File: src/rtl/cronometro_bcd.sv
// Four-digit BCD stopwatch: synchronized start/stop, clear and lap buttons drive
// an IDLE/RUN/PAUSE controller, a tick prescaler and a carry-chained BCD counter.
module cronometro_bcd #(
  parameter int N   = 4,
  parameter int DIV = 5_000_000
) (
  input  logic         clk,
  input  logic         rst,
  input  logic         btn_ss,
  input  logic         btn_clr,
  input  logic         btn_lap,
  output logic [N-1:0] count,
  output logic [N-1:0] dec,
  output logic [N-1:0] cent,
  output logic [N-1:0] mil,
  output logic         running,
  output logic         ovf
);

  localparam int            PW        = $clog2(DIV);
  localparam logic [PW-1:0] PRESC_MAX = PW'(DIV - 1);
  localparam logic [N-1:0]  NINE      = N'(9);

  typedef enum logic [1:0] {IDLE, RUN, PAUSE} state_t;

  // Button vectors are ordered {lap, clr, ss}.
  logic [2:0]          sync1_q, sync1_d;
  logic [2:0]          sync2_q, sync2_d;
  logic [2:0]          prev_q, prev_d;
  state_t              state_q, state_d;
  logic [PW-1:0]       presc_q, presc_d;
  logic [3:0][N-1:0]   dig_q, dig_d;
  logic [3:0][N-1:0]   lap_q, lap_d;
  logic                hold_q, hold_d;
  logic                running_q, running_d;
  logic                ovf_q, ovf_d;

  logic [2:0]          ev;
  logic                tick;
  logic                carry;

  always_comb begin
    sync1_d   = {btn_lap, btn_clr, btn_ss};
    sync2_d   = sync1_q;
    prev_d    = sync2_q;
    ev        = sync2_q & ~prev_q;
    tick      = (state_q == RUN) && (presc_q == PRESC_MAX);

    state_d   = state_q;
    presc_d   = presc_q;
    dig_d     = dig_q;
    lap_d     = lap_q;
    hold_d    = hold_q;
    ovf_d     = 1'b0;
    carry     = 1'b0;

    if (ev[1]) begin
      state_d = IDLE;
      presc_d = '0;
      dig_d   = '0;
      lap_d   = '0;
      hold_d  = 1'b0;
    end else begin
      if (state_q == RUN) begin
        presc_d = tick ? '0 : presc_q + PW'(1);
      end
      // A tick ripples a carry through the digits; each digit wraps 9 -> 0.
      if (tick) begin
        carry = 1'b1;
        for (int i = 0; i < 4; i++) begin
          if (carry) begin
            if (dig_q[i] == NINE) begin
              dig_d[i] = '0;
            end else begin
              dig_d[i] = dig_q[i] + N'(1);
              carry    = 1'b0;
            end
          end
        end
        ovf_d = carry;
      end

      if (ev[0]) begin
        case (state_q)
          IDLE:    state_d = RUN;
          RUN:     state_d = PAUSE;
          PAUSE:   state_d = RUN;
          default: state_d = IDLE;
        endcase
      end

      if (ev[2]) begin
        if (hold_q) begin
          hold_d = 1'b0;
        end else if (state_q == RUN) begin
          lap_d  = dig_q;
          hold_d = 1'b1;
        end
      end
    end

    running_d = (state_d == RUN);
  end

  always_ff @(posedge clk or negedge rst) begin
    if (!rst) begin
      sync1_q   <= '0;
      sync2_q   <= '0;
      prev_q    <= '0;
      state_q   <= IDLE;
      presc_q   <= '0;
      dig_q     <= '0;
      lap_q     <= '0;
      hold_q    <= 1'b0;
      running_q <= 1'b0;
      ovf_q     <= 1'b0;
    end else begin
      sync1_q   <= sync1_d;
      sync2_q   <= sync2_d;
      prev_q    <= prev_d;
      state_q   <= state_d;
      presc_q   <= presc_d;
      dig_q     <= dig_d;
      lap_q     <= lap_d;
      hold_q    <= hold_d;
      running_q <= running_d;
      ovf_q     <= ovf_d;
    end
  end

  // While a lap is held the frozen copy is shown; otherwise the live digits.
  assign count   = hold_q ? lap_q[0] : dig_q[0];
  assign dec     = hold_q ? lap_q[1] : dig_q[1];
  assign cent    = hold_q ? lap_q[2] : dig_q[2];
  assign mil     = hold_q ? lap_q[3] : dig_q[3];
  assign running = running_q;
  assign ovf     = ovf_q;

endmodule

File: config.mk
export PLATFORM = ihp-sg13g2
export DESIGN_NAME = cronometro_bcd
export DESIGN_NICKNAME = d
export VERILOG_FILES = /design/src/rtl/cronometro_bcd.sv
export SDC_FILE = /design/constraint.sdc
export NUM_CORES = 1
export LEC_CHECK = 0
export BUFFER_PORTS_ARGS = -buffer_cell sg13g2_buf_2
export CAP_MARGIN = 5
export CORE_MARGIN = 17
export CORE_UTILIZATION = 45
export DETAILED_ROUTE_END_ITERATION = 12
export PLACE_DENSITY = 0.67
export SYNTH_ARGS = -nofsm -noshare
export SYNTH_HDL_FRONTEND = slang
export SYNTH_SLANG_ARGS = --single-unit
File: constraint.sdc
create_clock -name clk -period 1.3 [get_ports clk]
set_input_delay 0.065 -clock clk [delete_from_list [all_inputs] [get_ports clk]]
set_output_delay 0.065 -clock clk [all_outputs]
set_load 0.05 [all_outputs]
==> impl_metrics.toml, run 1 <==
[global_route]
grt_pass1_vias = 2941
track_usage_pct = 6.563
grt_pass1_wl_um = 17760
grt_max_degree = 17
antenna_found_initial = 0
overflow = 0

[placement]
io_buffers = 22
place_congestion = 0.4575
placedInstanceArea_um2 = 6998
dp_hpwl_um = 7809

[critical_path]
slowest_delay_ns = 0.22
rrSetupSlack_ns = -0.08
worst_path_max_delay_cell = "nor4_2"
r2r-end = "dig_q[1]"
cp-end-kind = "register"
worst_ep_arrival_time_ns = 1.59
worstRegToRegCells = 8
r2r_start = "presc_q[2]"
cp_max_fo = 7
crit_chain = "nand4_1, or2_1, nor4_2, buf_8, buf_1, nand2_2, or3_1, a21oi_2"
worstSetupStartpointType = "register"
worst-endpoint-required_ns = 1.51
path_class = "register to register"

[floorplan]
std_cell_rows = 30
ios = 23
dieArea_um2 = 22980
die_height_um = 151.6
initial_utilization_pct = 46.84
core_area_um2 = 13280
tap_cells = 0
die_w_um = 151.6

[run]
cap_violations = 0

[cells_and_area]
n_antenna_cell = 0
layout.nets = 490
fin_util_pct = 57.90
syn2layout_area_growth_pct = 23.59
design_area_um2 = 7689
drive_above_1_share_pct = 17.61

[status]
status = "finished, violations left"
violations = "max-fanout violations, negative setup slack"

[timing]
rsz0062_at_grt = "yes"
max_freq_mhz = 723.9
finalCritPeriodShare_pct = 106.3
slew_viol_final = 0
clock_skew_ns = 0.006086
slew_headroom_pct = 90.17
hold_viol = 0
setup_ws_ns = -0.08136
finalSetupViolCount = 8
whs_ns = 0.1958
drv_fanout = 1
tightest_slew_ns = 0.2465
min_period_ns = 1.381

[routing]
drcViolationCount = 0
detail-route-antenna-nets = 0
drt_iter0_drc = 168
wirelength_um = 10830
firstDrtPassIters = 4
vias_per_cell = 5.868
avgRoutedWirePerCell_um = 21.91
vias = 2899

[yosys]
netlist_instances = 365
ys.flop_type = "dfrbpq_1"
syn_area_per_cell_um2 = 17.05
netlist_area_um2 = 6222
seq_area_frac_synth_pct = 54.33
ys_warn_count = 1
synth_area_leaders = "dfrbpq_1 (54%), nand2_1 (6.6%), nor2_1 (5.5%), mux2_1 (4.1%), a21oi_1 (3.9%)"
synth_cell_types = 27
synth_top_area_share_pct = 54.33
synth_commonest_cells = "dfrbpq_1 (69), nand2_1 (57), nor2_1 (47)"
syn_nets = 370
yosys.cell_count.top_type = "dfrbpq_1"
ys_ff_latch = 69
yosys.area.top_type = "dfrbpq_1"

[power]
ir_drop_mv = 12.46
total_leakage_power_nw = 387.6
p_per_area_nw_per_um2 = 627.6

[clock_network]
htreeDepth = 4
root_buffer = "buf_4"
clk_pin_slew_ns = 0.03
tritoncts = "done"
clockBufferDepth = 2
clock-sinks = 69
cts_inserted_buffers = 17
clk_latency_ns = 0.33

[min_path]
min_delay_path_depth = 0
whs_endpoint = "prev_d[2]"
worstHoldStart = "sync1_q[2]"
hp-class = "register to register"
-- cell usage in the layout, fill, tap and decap left out, types with 5 or more instances in the layout --
master    count
o21ai_1      12
xnor2_1      11
buf_8        19
nand3_1       7
nand2b_1      7
nand2_1      53
dfrbpq_2      5
dfrbpq_1     64
a21oi_1      25
xor2_1       15
inv_1        23
nand4_1      17
mux2_1       14
nor2b_1      10
nor2_1       45
nor4_2        7
buf_1        71
buf_2        36
-- sequential cells by signal (all words and copies together), names as in the netlist --
register and count:
dig_q 16, hold_q 1, lap_q 16, ovf 1, presc_q 23, prev_d 3, prev_q 3, running 1
state_q 2, sync1_q 3
-- metal layers --
metal   global-route usage [%]  vias to the layer above  wire length, µm
Metal1                       -                     1538                -
Metal3                   9.961                       52             4536
Metal5                       0                        -                7
Metal4                       0                        2              204
Metal2                   17.17                     1307             6078
-- cell type report --
type | instances | area [µm²]
clock buffer | 17 | 391.9
clock inverter | 11 | 59.88
fill | 728 | 5592
inverter | 12 | 65.32
multi-input combinational | 268 | 2762
sequential | 69 | 3389
timing repair buffer | 117 | 1022
-- kinds of logic (layout without fill, tap and decap cells) --
kind of cell           count (synthesis)  after routing  share of synthesized area, %
AO/OA/AOI/OAI                         45             45                         6.822
buffers and inverters                 28            157                         2.946
multiplexers                          14             14                         4.083
XOR/XNOR                              26             26                         6.066
flip-flops                            69             69                         54.33
AND/OR/NAND/NOR                      183            183                         25.75
-- through the flow --
| stage | power, W | setup WS (ns) | TNS (ns) | instances |
|---|---|---|---|---|
| detailed placement | 0.003269 | -0.04692 | -0.1638 | 456 |
| global route | 0.004983 | -0.1527 | -1.637 | 494 |
| global placement | 0.003262 | 0.01169 | 0 | 456 |
| finish | 0.004826 | -0.08136 | -0.2870 | 494 |
| floorplan | 0.003151 | 0.004763 | 0 | 365 |
| CTS | 0.004843 | -0.01068 | -0.02083 | 490 |
-- critical path, delay by kind of cell (launching register included) --
family	cells	cell delay [ns]
AO/OA/AOI/OAI	1	0.07
buffers and inverters	2	0.23
flip-flops	1	0.19
AND/OR/NAND/NOR	5	0.76
-- where the power goes --
part | switching (W) | internal [W]
clock network | 0.000613 | 0.000951
registers | 0.0000264 | 0.00295
logic | 0.000167 | 0.000118
total | 0.000807 | 0.00402
-- timing repair --
| item | 4_1_cts | 5_1_grt |
|---|---|---|
| pin swaps | 8 | 16 |
| endpoints found under the hold margin | 4 | 0 |
| resized for setup | 9 | 22 |
| gates cloned | 0 | 0 |
| hold buffers | 4 | 0 |
| setup buffers | 2 | 5 |
| endpoints found under the setup margin | 18 | 30 |
-- worst max-delay path by stage --
stage / start / end / slack (ns) / depth (start not counted)
6_report: presc_q[2] / dig_q[1] / -0.08 / 8
3_5_place_dp: presc_q[11] / presc_q[22] / -0.05 / 7
4_1_cts: presc_q[5] / dig_q[13] / -0.01 / 6
5_1_grt: presc_q[2] / dig_q[1] / -0.15 / 8
2_1_floorplan: presc_q[8] / dig_q[5] / 0.005 / 6
3_3_place_gp: presc_q[11] / dig_q[8] / 0.01 / 8
Power figures use the tool's default switching activity.
==> run 2, diff against run 1 <==
- ABC_AREA: default -> 1
==> run 2 against run 1 <==
Compared with the run above:
- the run ends with max-fanout violations unresolved
- utilization is 2.0 points lower
- hold slack worse by 0.0021 ns
- largest power group unchanged
- total power is 2.7% higher
- design area is 8.6% lower
- cell count is 5.9% lower
- sequential power is 1% higher
- clock-buffer cell count stayed put
- non-clock buffer count is 48 lower
- routed wire length is 9.3% lower
- synthesized cell count is 3.3% higher
- global-route usage is 0.20 points lower
==> impl_metrics.toml, run 2 <==
[critical_path]
worst_ep_arrival_time_ns = 1.49
cp_max_fo = 5
worstSetupStartpointType = "register"
rrSetupSlack_ns = 0.01
cp-end-kind = "register"
worst-endpoint-required_ns = 1.50
path_class = "register to register"

[timing]
tightest_slew_ns = 0.2466
clock_skew_ns = 0.006076
max_freq_mhz = 776.5
min_period_ns = 1.288
slew_viol_final = 0
slew_headroom_pct = 90.17
finalCritPeriodShare_pct = 99.06
rsz0062_at_grt = "yes"
hold_viol = 0
drv_fanout = 1
finalSetupViolCount = 0
setup_ws_ns = 0.01222

[clock_network]
tritoncts = "done"
root_buffer = "buf_4"
clk_latency_ns = 0.33
clockBufferDepth = 2
cts_inserted_buffers = 17
htreeDepth = 4
clk_pin_slew_ns = 0.03
clock-sinks = 69

[floorplan]
std_cell_rows = 29
initial_utilization_pct = 47.50
die_w_um = 149.2
die_height_um = 149.2
dieArea_um2 = 22260
core_area_um2 = 12580
ios = 23
tap_cells = 0

[yosys]
yosys.cell_count.top_type = "dfrbpq_1"
syn_nets = 382
synth_area_leaders = "dfrbpq_1 (57%), nand2_1 (8.3%), o21ai_1 (8.2%), nor2_1 (3.9%), inv_1 (3.6%)"
synth_cell_types = 28
synth_top_area_share_pct = 56.59
netlist_instances = 377
ys.flop_type = "dfrbpq_1"
syn_area_per_cell_um2 = 15.84
netlist_area_um2 = 5973
ys_ff_latch = 69
seq_area_frac_synth_pct = 56.59
synth_commonest_cells = "dfrbpq_1 (69), nand2_1 (68), o21ai_1 (54)"
yosys.area.top_type = "dfrbpq_1"
ys_warn_count = 1

[global_route]
grt_max_degree = 17
metal2_usage_pct = 15.33
antenna_found_initial = 0
grt.busiest_layer = "Metal2"
metal3_usage_pct = 10.60
grt_pass1_wl_um = 16290
grt_util_metal4_pct = 0
overflow = 0
track_usage_pct = 6.359
grt_pass1_vias = 2809

[routing]
vias = 2710
drt_iter0_drc = 144
vias_per_cell = 5.828
firstDrtPassIters = 4
avgRoutedWirePerCell_um = 21.11
wl_metal3_um = 4285
drcViolationCount = 0
wl_metal2_um = 5381
wirelength_um = 9818
detail-route-antenna-nets = 0
dr_wl_metal4_um = 151

[cells_and_area]
drive_above_1_share_pct = 17.63
largest-register = "presc_q"
layout.nets = 461
final_cell_mix = "nand2_1 (66), dfrbpq_1 (64), o21ai_1 (54)"
mostFrequentLayoutCell = "nand2_1"
n_antenna_cell = 0
largest_reg_flops = 23
reg_top3 = "presc_q x23, dig_q x16, lap_q x16"
syn2layout_area_growth_pct = 17.68
design_area_um2 = 7029

[min_path]
hp-class = "register to register"

[status]
status = "finished, violations left"
violations = "max-fanout violations"

[run]
cap_violations = 0

[power]
ir_drop_mv = 7.849
p_per_area_nw_per_um2 = 705.3
total_leakage_power_nw = 373.7

[placement]
io_buffers = 22
placedInstanceArea_um2 = 6374
place_congestion = 0.4672
pre_cts_slack_ns = 0.02127
dp_hpwl_um = 7159
==> run 2: cells by family after synthesis <==
kind of cell / count (synthesis) / synth area share, %
compound gates: 72 / 11.33
xor+xnor: 3 / 0.7290
buf+inv: 51 / 5.103
flops: 69 / 56.59
simple gates: 182 / 26.25
==> run 2: per-layer routing <==
| layer | up-vias | part of all wire [%] |
|---|---|---|
| Metal5 | - | 0 |
| Metal4 | 0 | 1.5 |
| Metal1 | 1473 | - |
| Metal2 | 1206 | 55 |
| Metal3 | 31 | 44 |
==> run 2: per-stage QoR <==
step	TNS (ns)	total power (W)	hold WS [ns]	cells	util, %
finish	0	0.004957	0.1936	465	55.89
global route	-0.1978	0.005136	0.1656	465	55.89
CTS	0	0.004986	0.1760	458	54.81
detailed placement	0	0.003425	0.1568	426	50.69
global placement	0	0.003416	0.1556	426	50.69
floorplan	0	0.003285	0.09723	377	-
==> run 2: final timing paths <==
kind,from,to,cells past startpoint
max reg2reg,presc_q[8],presc_q[15],8
min,sync1_q[2],prev_d[2],0
max in group asynchronous,rst,dig_q[2],4
min in group asynchronous,rst,state_q[1],2
min reg2reg,sync1_q[2],prev_d[2],0
max,presc_q[8],presc_q[15],8
==> run 2: what timing repair did <==
| action | CTS | global route |
|---|---|---|
| hold buffers | 4 | 0 |
| resized for setup | 1 | 19 |
| endpoints found under the hold margin | 5 | 0 |
| setup endpoints to repair | 4 | 25 |
| setup buffers | 0 | 7 |
| pin swaps | 0 | 12 |
==> run 2: critical path, stage by stage (launching register included) <==
cell,delay [ns]
dfrbpq_1,0.21
nand2_2,0.10
nor3_2,0.13
nand4_1,0.15
buf_1,0.12
nor3_2,0.17
buf_1,0.13
a21oi_2,0.07
nor3_2,0.08
==> run 2: layout make-up <==
| class | count | area, µm² |
|---|---|---|
| fillers | 733 | 5547 |
| flip-flops and latches | 69 | 3389 |
| multi-input cells | 257 | 2350 |
| repair buffers | 69 | 606.0 |
| clock buffers | 17 | 391.9 |
| inverters | 42 | 232.2 |
| clock inverters | 11 | 59.88 |
==> run 2: where the power goes <==
part / switching, W / total (W) / internal [W]
combinational: 0.000265 / 0.000387 / 0.000123
clock: 0.000595 / 0.00155 / 0.000951
sequential: 0.0000379 / 0.00302 / 0.00299
total: 0.000897 / 0.00496 / 0.00406
==> run 3, diff against run 2 <==
- CORE_ASPECT_RATIO: default -> 1.1
==> run 3 against run 2 <==
Compared with the run above:
- the run ends with max-fanout violations, negative setup slack unresolved
- setup slack lost 0.032 ns
- utilization shrank 0.93 points
- global-route usage grew 0.15 points
- register-to-register slack lost 0.03 ns
- sequential cell count is the same
- total power grew 0.16%
- critical path depth grew 2
- via count grew 2.0%
- critical path type unchanged
- highest routed layer unchanged
==> impl_metrics.toml, run 3 (same netlist as run 2, synthesis figures left out) <==
[status]
status = "finished, violations left"
violations = "max-fanout violations, negative setup slack"

[critical_path]
path_buf_inv = 1
worst-endpoint-required_ns = 1.52
r2r_start = "presc_q[0]"
worstRegToRegCells = 10
crit_chain = "nand3_1, nor2_2, nand4_1, nor2_2, nand2_2, nor2b_2, nand3_1, buf_1, nand2_2, nor2_2"
rrSetupSlack_ns = -0.02
cpMostUsedCell = "nor2_2"
worst_ep_arrival_time_ns = 1.54
worst_path_max_delay_cell = "nand4_1"
slowest_delay_ns = 0.23
path_class = "register to register"
worstSetupStartpointType = "register"
r2r-end = "presc_q[20]"
cp-end-kind = "register"
path_delay_family = "simple AND/OR/NAND/NOR gates"
cp_max_fo = 4

[routing]
vias = 2765
drcViolationCount = 0
wl_metal3_um = 4215
dr_wl_metal4_um = 237
firstDrtPassIters = 4
avgRoutedWirePerCell_um = 21.01
wl_metal2_um = 5424
detail-route-antenna-nets = 0
drt_iter0_drc = 156
vias_per_cell = 5.883
wirelength_um = 9876

[cells_and_area]
largest-register = "presc_q"
mostFrequentLayoutCell = "nand2_1"
stdcell_count = 470
drive_above_1_share_pct = 17.45
final_cell_mix = "nand2_1 (65), dfrbpq_1 (62), o21ai_1 (54)"
largest_reg_flops = 23
design_area_um2 = 7049
syn2layout_area_growth_pct = 18.01
fin_util_pct = 54.97
layout.nets = 466
reg_top3 = "presc_q x23, dig_q x16, lap_q x16"
n_antenna_cell = 0

[timing]
drv_fanout = 1
max_freq_mhz = 757.5
rsz0062_at_grt = "yes"
slew_headroom_pct = 90.48
setup_ws_ns = -0.02015
tightest_slew_ns = 0.2386
hold_viol = 0
finalSetupViolCount = 2
clock_skew_ns = 0.005113
slew_viol_final = 0
finalCritPeriodShare_pct = 101.6
min_period_ns = 1.320

[min_path]
worstHoldStart = "btn_clr"
whs_endpoint = "sync1_q[1]"
hp-class = "primary input to register"
min_delay_path_depth = 2

[floorplan]
die_height_um = 154.8
die_w_um = 143.9
core_area_um2 = 12820
std_cell_rows = 31
tap_cells = 0
ios = 23
initial_utilization_pct = 46.58
dieArea_um2 = 22270

[power]
p_per_area_nw_per_um2 = 704.4
seq_power_share_pct = 61.0
ir_drop_mv = 11.45
p_sw_w = 0.0009007
p_int_w = 0.004064
total_leakage_power_nw = 393.6
combPwrFrac_pct = 7.8
p_sw_share_pct = 18.14
clkPwrFrac_pct = 31.3

[placement]
place_congestion = 0.4546
io_buffers = 22
dp_cells = 429
dp_hpwl_um = 7164
placedInstanceArea_um2 = 6392

[global_route]
metal3_usage_pct = 10.08
metal2_usage_pct = 16.49
grt_util_metal4_pct = 0.06093
track_usage_pct = 6.505
grt_pass1_wl_um = 16450
grt_pass1_vias = 2829
grt.busiest_layer = "Metal2"
overflow = 0
grt_max_degree = 17
antenna_found_initial = 0

[clock_network]
root_buffer = "buf_4"
clk_latency_ns = 0.34
clock-sinks = 69
tritoncts = "done"
clockBufferDepth = 2
clk_pin_slew_ns = 0.03
cts_inserted_buffers = 17
htreeDepth = 4

[run]
cap_violations = 0
[run 3: cell type report]
class | instances | area, µm²
fillers | 731 | 5775
flip-flops and latches | 69 | 3393
multi-input cells | 257 | 2339
repair buffers | 74 | 631.4
clock buffers | 17 | 391.9
inverters | 42 | 234.1
clock inverters | 11 | 59.88
[run 3: how the worst max path moves through the flow]
stage                 from           to  slack [ns]  cells past startpoint
6_report        presc_q[0]  presc_q[20]       -0.02                     10
5_1_grt         presc_q[2]  presc_q[20]       -0.14                      8
4_1_cts         presc_q[8]  presc_q[21]       0.004                     10
3_5_place_dp    presc_q[8]  presc_q[21]        0.02                     10
3_3_place_gp   presc_q[15]  presc_q[19]        0.06                      9
2_1_floorplan   presc_q[1]    dig_q[13]        0.12                      9
[run 3: timing repair]
item                                    in CTS  in global routing
resized for setup                            0                 21
endpoints found under the hold margin        6                  0
endpoints found under the setup margin       0                 44
hold buffers                                 4                  0
setup buffers                                0                  9
[run 3: power groups by stage]
stage	Clock, W	Sequential, W	Combinational, W
6_report	0.00155	0.00303	0.000386
5_1_grt	0.00169	0.00303	0.000427
4_1_cts	0.00158	0.00302	0.000385
3_5_place_dp	0	0.00305	0.000375
3_3_place_gp	0	0.00305	0.000374
2_1_floorplan	0	0.00305	0.000238
[run 3: stage by stage]
step	hold slack (ns)	setup TNS (ns)	setup slack [ns]	power, W
2_1_floorplan	0.09723	0	0.1220	0.003285
3_3_place_gp	0.1559	0	0.06407	0.003420
3_5_place_dp	0.1564	0	0.01882	0.003426
4_1_cts	0.1775	0	0.004077	0.004986
5_1_grt	0.1650	-0.5485	-0.1366	0.005148
6_report	0.1919	-0.02549	-0.02015	0.004965
[run 3: per-layer routing]
metal / vias up / part of all wire [%]
Metal1: 1488 / -
Metal2: 1227 / 55
Metal3: 50 / 43
Metal4: 0 / 2.4
Metal5: - / 0
